<file path="config.mk">
export PLATFORM = asap7
export DESIGN_NAME = ysyx_25030093_ifu_idu_buffer
export DESIGN_NICKNAME = d
export VERILOG_FILES = /design/src/rtl/ysyx_25030093_ifu_idu_buffer.sv
export SDC_FILE = /design/constraint.sdc
export NUM_CORES = 1
export LEC_CHECK = 0
export BUFFER_PORTS_ARGS = -buffer_cell BUFx3_ASAP7_75t_R
export CORE_UTILIZATION = 56
export CORNER = TC
export CTS_CLUSTER_DIAMETER = 30
export DETAILED_ROUTE_END_ITERATION = 10
export PLACE_DENSITY = 0.89
export SYNTH_ARGS = -nofsm -noshare
export SYNTH_HDL_FRONTEND = slang
export SYNTH_SLANG_ARGS = --single-unit
</file>
<file path="constraint.sdc">
# times in ps, capacitances in fF
create_clock -name clk -period 410 [get_ports clk]
set_input_delay 61.5 -clock clk [delete_from_list [all_inputs] [get_ports clk]]
set_output_delay 61.5 -clock clk [all_outputs]
set_load 1 [all_outputs]
</file>
<file path="src/rtl/ysyx_25030093_ifu_idu_buffer.sv">
// Fetch-to-decode decoupling FIFO with valid/ready on both sides, per-entry
// opcode-class pre-decode, and a saturating counter of beats dropped on redirect.
module ysyx_25030093_ifu_idu_buffer #(
    parameter int DEPTH  = 2,
    parameter int PC_W   = 32,
    parameter int INST_W = 32
) (
    input  logic              clk,
    input  logic              rst,
    input  logic              in_valid,
    output logic              in_ready,
    input  logic [PC_W-1:0]   in_pc,
    input  logic [INST_W-1:0] in_inst,
    output logic              out_valid,
    input  logic              out_ready,
    output logic [PC_W-1:0]   out_pc,
    output logic [INST_W-1:0] out_inst,
    output logic [2:0]        out_cls,
    input  logic              flush,
    output logic [7:0]        flush_drop
);

    localparam int PTR_W = (DEPTH > 1) ? $clog2(DEPTH) : 1;
    localparam int CNT_W = $clog2(DEPTH) + 1;

    localparam logic [2:0] CLS_ALU     = 3'd0;
    localparam logic [2:0] CLS_LOAD    = 3'd1;
    localparam logic [2:0] CLS_STORE   = 3'd2;
    localparam logic [2:0] CLS_BRANCH  = 3'd3;
    localparam logic [2:0] CLS_JAL     = 3'd4;
    localparam logic [2:0] CLS_JALR    = 3'd5;
    localparam logic [2:0] CLS_SYSTEM  = 3'd6;
    localparam logic [2:0] CLS_ILLEGAL = 3'd7;

    localparam logic [6:0] OPC_LOAD    = 7'b0000011;
    localparam logic [6:0] OPC_FENCE   = 7'b0001111;
    localparam logic [6:0] OPC_OP_IMM  = 7'b0010011;
    localparam logic [6:0] OPC_AUIPC   = 7'b0010111;
    localparam logic [6:0] OPC_STORE   = 7'b0100011;
    localparam logic [6:0] OPC_OP      = 7'b0110011;
    localparam logic [6:0] OPC_LUI     = 7'b0110111;
    localparam logic [6:0] OPC_BRANCH  = 7'b1100011;
    localparam logic [6:0] OPC_JALR    = 7'b1100111;
    localparam logic [6:0] OPC_JAL     = 7'b1101111;
    localparam logic [6:0] OPC_SYSTEM  = 7'b1110011;

    function automatic logic [2:0] predecode(input logic [6:0] opc);
        logic [2:0] cls;
        cls = CLS_ILLEGAL;
        if (opc[1:0] == 2'b11) begin
            case (opc)
                OPC_OP, OPC_OP_IMM, OPC_LUI,
                OPC_AUIPC, OPC_FENCE: cls = CLS_ALU;
                OPC_LOAD:             cls = CLS_LOAD;
                OPC_STORE:            cls = CLS_STORE;
                OPC_BRANCH:           cls = CLS_BRANCH;
                OPC_JAL:              cls = CLS_JAL;
                OPC_JALR:             cls = CLS_JALR;
                OPC_SYSTEM:           cls = CLS_SYSTEM;
                default:              cls = CLS_ILLEGAL;
            endcase
        end
        return cls;
    endfunction

    // Storage is left unreset: head outputs are masked whenever the buffer is empty.
    logic [PC_W-1:0]   pc_mem   [DEPTH];
    logic [INST_W-1:0] inst_mem [DEPTH];
    logic [2:0]        cls_mem  [DEPTH];

    logic [PTR_W-1:0] wr_ptr_reg, wr_ptr_next;
    logic [PTR_W-1:0] rd_ptr_reg, rd_ptr_next;
    logic [CNT_W-1:0] count_reg,  count_next;
    logic [7:0]       drop_reg,   drop_next;
    logic [8:0]       drop_sum;
    logic             non_empty;
    logic             push;
    logic             pop;

    assign non_empty = (count_reg != '0);
    assign in_ready  = rst & (count_reg < CNT_W'(DEPTH)) & ~flush;
    assign out_valid = non_empty & ~flush;
    assign push      = in_valid & in_ready;
    assign pop       = out_valid & out_ready;

    assign out_pc     = non_empty ? pc_mem[rd_ptr_reg]   : '0;
    assign out_inst   = non_empty ? inst_mem[rd_ptr_reg] : '0;
    assign out_cls    = non_empty ? cls_mem[rd_ptr_reg]  : '0;
    assign flush_drop = drop_reg;

    assign drop_sum = {1'b0, drop_reg} + 9'(count_reg);

    always_comb begin
        wr_ptr_next = wr_ptr_reg;
        rd_ptr_next = rd_ptr_reg;
        count_next  = count_reg;
        drop_next   = drop_reg;
        if (flush) begin
            wr_ptr_next = '0;
            rd_ptr_next = '0;
            count_next  = '0;
            drop_next   = drop_sum[8] ? 8'hFF : drop_sum[7:0];
        end else begin
            if (push) begin
                wr_ptr_next = wr_ptr_reg + 1'b1;
            end
            if (pop) begin
                rd_ptr_next = rd_ptr_reg + 1'b1;
            end
            case ({push, pop})
                2'b10:   count_next = count_reg + 1'b1;
                2'b01:   count_next = count_reg - 1'b1;
                default: count_next = count_reg;
            endcase
        end
    end

    always_ff @(posedge clk or negedge rst) begin
        if (!rst) begin
            wr_ptr_reg <= '0;
            rd_ptr_reg <= '0;
            count_reg  <= '0;
            drop_reg   <= '0;
        end else begin
            wr_ptr_reg <= wr_ptr_next;
            rd_ptr_reg <= rd_ptr_next;
            count_reg  <= count_next;
            drop_reg   <= drop_next;
        end
    end

    always_ff @(posedge clk) begin
        if (push) begin
            pc_mem[wr_ptr_reg]   <= in_pc;
            inst_mem[wr_ptr_reg] <= in_inst;
            cls_mem[wr_ptr_reg]  <= predecode(in_inst[6:0]);
        end
    end

endmodule

</file>
==> impl_metrics.ini, run 1 <==
[setup_path]
timing.rr.start = count_reg[0]$_DFFE_PN0P_
cp-end-kind = output pin
cp_data_arrival_time_ps = 389
setup.worst_path.start = rd_ptr_reg$_DFFE_PN0P_
reg2reg_to = flush_drop[1]$_DFFE_PN0P_
worst-r2r-setup-slack_ps = 62
cp-start-kind = flip-flop
critPathMaxFanout = 124
reg2reg_depth = 7
crit_end = out_pc[22]
cp.required_ps = 349
path_class = reg2out

[cells_and_area]
num_antenna_cells = 0
drive_gt1_share_pct = 41.3
finalInstanceArea_um2 = 119
fin_nets = 1015
most-common-layout-cells = BUFx3 (154), DFFHQNx1 (134), AO21x1 (86)
instances_no_fill = 1054
post-route-util_pct = 69.7
final_common_cell = BUFx3
syn_to_final_growth_pct = 21.9

[die]
core_um2 = 171
row_count = 48
ios = 146
die_w_um = 15.2
dieHeight_um = 15.2
initial_core_util_pct = 57.2
dieArea_um2 = 231

[clocking]
cts_max_path_buffers = 2
cts_made_buffers = 17
post-cts-setup-buffers = 0
cts-htree-levels = 4
cts_sinks = 146
clk_latency_ps = 83
cts_root_buffer = BUFx4
cts_tree = built
clkSlewWorstSetupHoldPaths_ps = 16

[sta]
tightest_slew_ps = 307
fin_crit_sh_pct = 110
slew_viol_final = 0
fin_skew_ps = 5.17
min_period_ps = 451
fmax_mhz = 2220
hold_violations = 0
timing.final.ws_setup_ps = -40.7
finalSetupViolations = 31
relSlewSlack_pct = 4.00

[run]
maxCapViolCount = 0

[synth]
avgSynthCellArea_um2 = 0.129
netlist_instances = 755
yosys_warnings = 1
netlist_area_um2 = 97.7
synth-seq-area-share_pct = 44.7
ys_ff_latch = 146
synth_cell_types = 33

[route]
routedWlPerCell_um = 1.84
ant_nets = 0
wl_m2_um = 681
route.m4.wl_um = 214
vias = 7166
via_per_inst = 6.80
dr.pass1.iters = 4
routed-wl-m3_um = 950
dr.first_iter.drc_count = 214
wl_um = 1940
topRoutingLayerUsed = M5
drcViolationCount = 0

[placed_design]
place_area_um2 = 109
dp_cells = 959
place.gp.congestion = 0.556
portBuffers = 145
preCtsSetupSlack_ps = 66.6
hpwl_um = 1230

[grt]
grt_pass1_vias = 6745
grt_pass1_wl_um = 3080
grt_max_degree = 125
overflow = 0
track_usage_pct = 10.2

[pwr]
leakage_nw = 111
vdd_drop_max_mv = 3.98
finalPower_mw = 1.47
power_density_nw_per_um2 = 12400

[run_status]
status = complete, but fails checks
violations = negative setup slack

[min_path]
worstHoldPathType = in2reg
==> where the power goes <==
group	internal [mW]	switching [mW]
combinational	0.220	0.167
sequential	0.603	0.0676
clock	0.242	0.171
total	1.07	0.406
==> critical path, cell delays in order (launching register included) <==
cell and delay, ps:
DFFASRHQNx1 65, BUFx10 42, NAND2x1 53, OA211x2 34, BUFx3 20
==> synth_stat cells <==
| cell type | n | area share (%) |
|---|---|---|
| INVx3 | 1 | 0.075 |
| AND3x1 | 65 | 5.8 |
| OR3x1 | 12 | 1.1 |
| TIEHIx1 | 1 | 0.045 |
| OR2x2 | 3 | 0.27 |
| XOR2x2 | 1 | 0.16 |
| NAND2x1 | 80 | 7.2 |
| OA22x2 | 1 | 0.15 |
| NOR2x1 | 66 | 5.9 |
| AOI211x1 | 1 | 0.18 |
| BUFx6f | 3 | 0.45 |
| AND4x1 | 2 | 0.21 |
| AO21x2 | 50 | 5.2 |
| DFFHQNx1 | 134 | 40 |
| BUFx12f | 6 | 1.6 |
| BUFx4f | 2 | 0.24 |
| AND2x4 | 1 | 0.15 |
| BUFx3 | 11 | 0.99 |
| FAx1 | 1 | 0.21 |
| AOI21x1 | 2 | 0.24 |
| INVx1 | 83 | 3.7 |
| OA21x2 | 8 | 0.84 |
| BUFx2 | 39 | 2.9 |
| DFFASRHQNx1 | 12 | 4.7 |
| AO221x1 | 1 | 0.15 |
| OR5x1 | 2 | 0.24 |
| AO21x1 | 86 | 7.7 |
| OA211x2 | 69 | 8.2 |
| AOI22x1 | 1 | 0.15 |
| XNOR2x2 | 2 | 0.33 |
| OR4x1 | 1 | 0.10 |
| AND2x2 | 6 | 0.54 |
| OAI21x1 | 2 | 0.24 |
==> per-layer routing <==
metal | track usage [%] | up-vias
M7 | 0 | -
M6 | 0 | 0
M5 | 3.45 | 0
M4 | 3.98 | 102
M3 | 20.4 | 464
M2 | 22.0 | 3720
M1 | - | 2880
==> area by class of cell <==
type / count / area [µm²]
fill: 824 / 51.7
timing repair buffer: 221 / 18.7
clock inverter: 9 / 0.816
clock buffer: 23 / 4.61
tie: 12 / 0.525
inverter: 84 / 3.72
tap: 96 / 2.80
sequential: 146 / 43.6
multi-input combinational: 463 / 44.2
==> worst min-delay path by stage <==
stage | end | cells after the start | from
finish | inst_mem[0][2]$_DFFE_PP_ | 2 | in_inst[2]
global route | inst_mem[0][2]$_DFFE_PP_ | 2 | in_inst[2]
CTS | inst_mem[0][11]$_DFFE_PP_ | 2 | in_inst[11]
detailed placement | flush_drop[6]$_DFFE_PN0P_ | 1 | rst
global placement | flush_drop[7]$_DFFE_PN0P_ | 1 | rst
floorplan | count_reg[0]$_DFFE_PN0P_ | 0 | rst
==> stage by stage <==
stage          TNS (ps)  hold slack (ps)
5_1_grt           -67.7             2.68
3_3_place_gp          0             63.5
6_report           -683             8.48
3_5_place_dp          0             63.5
2_1_floorplan         0             40.3
4_1_cts               0           0.0188
==> kinds of logic after synthesis <==
group           Yosys count  synth area share (%)
compound gates          221                  23.1
xor+xnor                  3                 0.493
fa+ha+maj                 1                 0.209
buf+inv                 145                  9.99
flops                   146                  44.7
other cells               1                0.0448
simple gates            238                  21.5
==> repair_timing <==
action                                  in CTS  in global routing
hold endpoints to repair                    42                 31
endpoints found under the setup margin       0                 35
resized for setup                            0                  1
hold buffers                                32                 31
(Power assumes the default switching activity.)
==> run 2: changes to the inputs <==
- CORE_UTILIZATION: 56 -> 61
- PLACE_DENSITY: 0.89 -> 0.95
- clock period: 410 -> 540 ps (I/O delays scaled with it)
==> run 2 against run 1 <==
The flow now finishes without violations. First-iteration DRC count rose by 0.47%. Sequential share of layout area up 1.2 points. Global-route usage grew 0.70 points. Via count down 2.1%. Clock skew rose by 0.22 ps. Clock-buffer cell count rose by 4. Total power is 20% lower. Critical path type unchanged. Largest cell class unchanged. Largest power group unchanged. Highest routed layer unchanged.
==> impl_metrics.ini, run 2 (same netlist as run 1, synthesis figures left out) <==
[sta]
relSlewSlack_pct = 31.1
tightest_slew_ps = 221
fin_crit_sh_pct = 85.4
fin_tns_setup_ps = 0
hold_violations = 0
rsz0062_at_grt = no
fmax_mhz = 2170
fin_skew_ps = 5.39
finalSetupViolations = 0
slew_viol_final = 0
hold-worst-slack_ps = 7.92
min_period_ps = 461

[clocking]
ctsHoldBuffers = 1
cts-htree-levels = 4
post-cts-setup-buffers = 0
cts_root_buffer = BUFx4
clkSlewWorstSetupHoldPaths_ps = 16
post_cts_resized = 0
cts_max_path_buffers = 2
cts_tree = built
clk_latency_ps = 84
cts_sinks = 146
cts_made_buffers = 17

[setup_path]
slowest_stage = NAND2x1
crit_buf_inv = 2
cp_data_arrival_time_ps = 380
cp.required_ps = 459
critPathMaxFanout = 46
cp_num_cells = 4
path_class = reg2out
cp-start-kind = flip-flop
cp-end-kind = output pin
cpPeakStageDelay_ps = 86
path_cells = NAND2x1, BUFx6f, OA211x2, BUFx3
cpLargestDelayFamily = simple AND/OR/NAND/NOR gates
reg2reg_depth = 5

[run]
maxCapViolCount = 0

[cells_and_area]
most-common-layout-cells = BUFx3 (151), DFFHQNx1 (134), AO21x1 (86)
drive_gt1_share_pct = 37.0
fin_nets = 949
syn_to_final_growth_pct = 18.2
finalInstanceArea_um2 = 115
num_antenna_cells = 0
final_common_cell = BUFx3

[pwr]
intPower_uw = 868
leakage_nw = 107
combPwrFrac_pct = 24.4
power_density_nw_per_um2 = 10200
switching_share_pct = 26.3
p_switching_uw = 309
seqPwrFrac_pct = 43.3
p_clk_share_pct = 32.4
vdd_drop_max_mv = 3.53

[die]
initial_core_util_pct = 62.5
ios = 146
row_count = 46
dieArea_um2 = 215
die_w_um = 14.7
core_um2 = 156
dieHeight_um = 14.7

[placed_design]
hpwl_um = 1220
place_area_um2 = 108
portBuffers = 145
place.gp.congestion = 0.550

[grt]
overflow = 0
track_usage_pct = 10.9
grt_pass1_wl_um = 3030
grt_max_degree = 71
grt_pass1_vias = 6573

[route]
routed-wl-m3_um = 920
wl_um = 1870
dr.first_iter.drc_count = 215
routedWlPerCell_um = 1.90
drcViolationCount = 0
ant_nets = 0
vias = 7012
via_per_inst = 7.13
route.m4.wl_um = 226
wl_m2_um = 640
dr.pass1.iters = 4

[run_status]
status = complete, no violations

[min_path]
worstHoldPathType = in2async
## run 2: cell count changes in the layout (fill, tap and decap cells not counted), sizes merged
cell,previous run,this run
BUF,244,182
CKINVDC,0,1
INV,93,88
## run 2: area by class of cell
class	count	area, µm²
clock buffers	27	6.27
fillers	714	40.9
well taps	92	2.68
inverters	84	3.72
flip-flops and latches	146	43.6
multi-input cells	463	44.2
clock inverters	5	0.642
repair buffers	155	13.7
tie cells	12	0.525
## run 2: final timing paths
| check | from | to | slack (ps) |
|---|---|---|---|
| min in group clk | flush | count_reg[1]$_DFFE_PN0P_ | 13 |
| max reg2reg | count_reg[1]$_DFFE_PN0P_ | pc_mem[1][3]$_DFFE_PP_ | 180 |
| max | count_reg[0]$_DFFE_PN0P_ | out_cls[2] | 79 |
| min reg2reg | pc_mem[1][4]$_DFFE_PP_ | pc_mem[1][4]$_DFFE_PP_ | 65 |
| max in group asynchronous | rst | flush_drop[0]$_DFFE_PN0P_ | 508 |
| min | rst | flush_drop[2]$_DFFE_PN0P_ | 8 |
## run 2: power groups by stage
stage | sequential [mW] | combinational (mW) | clock (mW)
floorplan | 0.512 | 0.224 | 0
global placement | 0.517 | 0.280 | 0
detailed placement | 0.518 | 0.284 | 0
CTS | 0.509 | 0.287 | 0.382
global route | 0.513 | 0.302 | 0.392
finish | 0.509 | 0.287 | 0.381
## run 2: metrics by stage
stage | power [mW] | cells | util (%) | setup slack [ps]
3_5_place_dp | 0.803 | 951 | 69.4 | 149
6_report | 1.18 | 984 | 73.9 | 79.0
2_1_floorplan | 0.736 | 766 | - | 220
3_3_place_gp | 0.796 | 951 | 69.4 | 158
4_1_cts | 1.18 | 984 | 73.9 | 83.4
5_1_grt | 1.21 | 984 | 73.9 | 62.7
## run 2: layer usage
metal,up-vias,GRT usage [%],share of wire (%)
M5,0,4.15,4.6
M2,3695,23.4,34
M3,463,21.6,49
M1,2748,-,-
M4,106,4.09,12
M6,0,0,0
M7,-,0,0
==> run 3: changes to the inputs <==
- CAP_MARGIN: not set -> 10
- CELL_PAD_IN_SITES_DETAIL_PLACEMENT: not set -> 1
- CELL_PAD_IN_SITES_GLOBAL_PLACEMENT: not set -> 1
- CORE_UTILIZATION: 61 -> 47
- PLACE_DENSITY: 0.95 -> 0.93
==> run 3 against run 2 <==
Core utilization fell by 18 points. Highest routed layer unchanged. Non-clock buffer count up 3. Global-route usage fell by 1.6 points. Clock power down 17%. Largest power group unchanged. Via count down 1.1%. Sequential share of layout area grew 0.28 points. Combinational power is essentially flat. Flip-flop and latch count is the same. Die area is 25% higher. Cell count is 1.6% higher.
==> impl_metrics.ini, run 3 (same netlist as run 1, synthesis figures left out) <==
[sta]
fin_skew_ps = 5.97
fin_crit_sh_pct = 87.4
slew_viol_final = 0
fin_tns_setup_ps = 0
rsz0062_at_grt = no
timing.final.ws_setup_ps = 68.2
relSlewSlack_pct = 28.3
fmax_mhz = 2120
finalSetupViolations = 0
hold_violations = 0
min_period_ps = 472
tightest_slew_ps = 229

[grt]
track_usage_pct = 9.31
overflow = 0
grt_max_degree = 72
grt_pass1_wl_um = 3240
grt_pass1_vias = 6893

[clocking]
cts_made_buffers = 17
cts_root_buffer = BUFx4
cts-htree-levels = 4
clk_latency_ps = 82
post_cts_resized = 0
cts_max_path_buffers = 2
cts_sinks = 146
cts_tree = built
clkSlewWorstSetupHoldPaths_ps = 17

[setup_path]
cp-end-kind = output pin
cp_data_arrival_time_ps = 391
timing.rr.start = count_reg[1]$_DFFE_PN0P_
path_class = reg2out
worst-r2r-setup-slack_ps = 162
cp.required_ps = 459
cp-start-kind = flip-flop
setup.worst_path.start = count_reg[0]$_DFFE_PN0P_
critPathMaxFanout = 46

[cells_and_area]
multi_input_area_um2 = 44.2
num_antenna_cells = 0
regArea_um2 = 43.6
drive_gt1_share_pct = 37.1
final_common_cell = BUFx3
nFillCells = 1465
syn_to_final_growth_pct = 17.3
fin_nets = 952
most-common-layout-cells = BUFx3 (154), DFFHQNx1 (134), AO21x1 (86)

[die]
row_count = 53
die_w_um = 16.4
ios = 146
dieHeight_um = 16.4
dieArea_um2 = 269
core_um2 = 206
initial_core_util_pct = 47.5

[route]
dr.pass1.iters = 4
drcViolationCount = 0
routedWlPerCell_um = 2.04
vias = 6936
via_per_inst = 6.94
wl_um = 2040
dr.first_iter.drc_count = 197
ant_nets = 0

[pwr]
vdd_drop_max_mv = 2.56
power_density_nw_per_um2 = 9720
leakage_nw = 106

[placed_design]
preCtsSetupSlack_ps = 131
place.gp.congestion = 0.535
portBuffers = 145
hpwl_um = 1370

[run_status]
status = complete, no violations

[min_path]
worstHoldPathType = in2async

[run]
maxCapViolCount = 0
==> run 3: cell type report <==
type                    count  area share (%)
multi-input cells         463            38.6
flip-flops and latches    146            38.1
repair buffers            158            12.2
clock buffers              25            4.28
inverters                  84            3.25
well taps                 106            2.70
tie cells                  12           0.458
clock inverters             6           0.433
==> run 3: final timing paths <==
| kind | to | depth (start not counted) |
|---|---|---|
| worst max-delay path | out_pc[31] | 4 |
| worst min-delay path | flush_drop[7]$_DFFE_PN0P_ | 2 |
| worst max register to register | inst_mem[0][11]$_DFFE_PP_ | 5 |
| worst min register to register | pc_mem[1][6]$_DFFE_PP_ | 2 |
| max in group asynchronous | flush_drop[5]$_DFFE_PN0P_ | 2 |
| min in group clk | inst_mem[0][27]$_DFFE_PP_ | 2 |
==> run 3: power by group <==
group / leakage (nW) / switching [mW] / internal, mW / total, mW
Clock: 7.81 / 0.126 / 0.191 / 0.317
Combinational: 65.2 / 0.126 / 0.161 / 0.287
Sequential: 32.8 / 0.0522 / 0.458 / 0.510
Total: 106 / 0.304 / 0.809 / 1.11
==> run 3: through the flow <==
step / hold slack [ps] / power (mW) / instances / instance area, µm² / util [%]
floorplan: 59.8 / 0.736 / 766 / 98.1 / -
detailed placement: 64.9 / 0.807 / 968 / 109 / 53.1
finish: 8.36 / 1.11 / 1000 / 115 / 55.7
global placement: 64.5 / 0.800 / 968 / 109 / 53.1
global route: 5.54 / 1.15 / 1000 / 115 / 55.7
CTS: 5.97 / 1.12 / 1000 / 115 / 55.7
==> run 3: critical path, stage by stage, from the launching register on <==
cell	delay (ps)
DFFASRHQNx1	87
NAND2x1	91
BUFx6f	58
OA211x2	37
BUFx3	20
==> run 3: layer usage <==
metal	routed length, µm	global-route usage, %	part of all wire (%)
M3	1020	19.5	50
M4	171	2.75	8.4
M7	0	0	0
M2	772	20.0	38
M6	0	0	0
M5	84	3.06	4.1
==> run 3: what timing repair did <==
action / 4_1_cts / 5_1_grt
hold buffers: 1 / 0
endpoints found under the hold margin: 12 / 0
setup buffers: 0 / 0
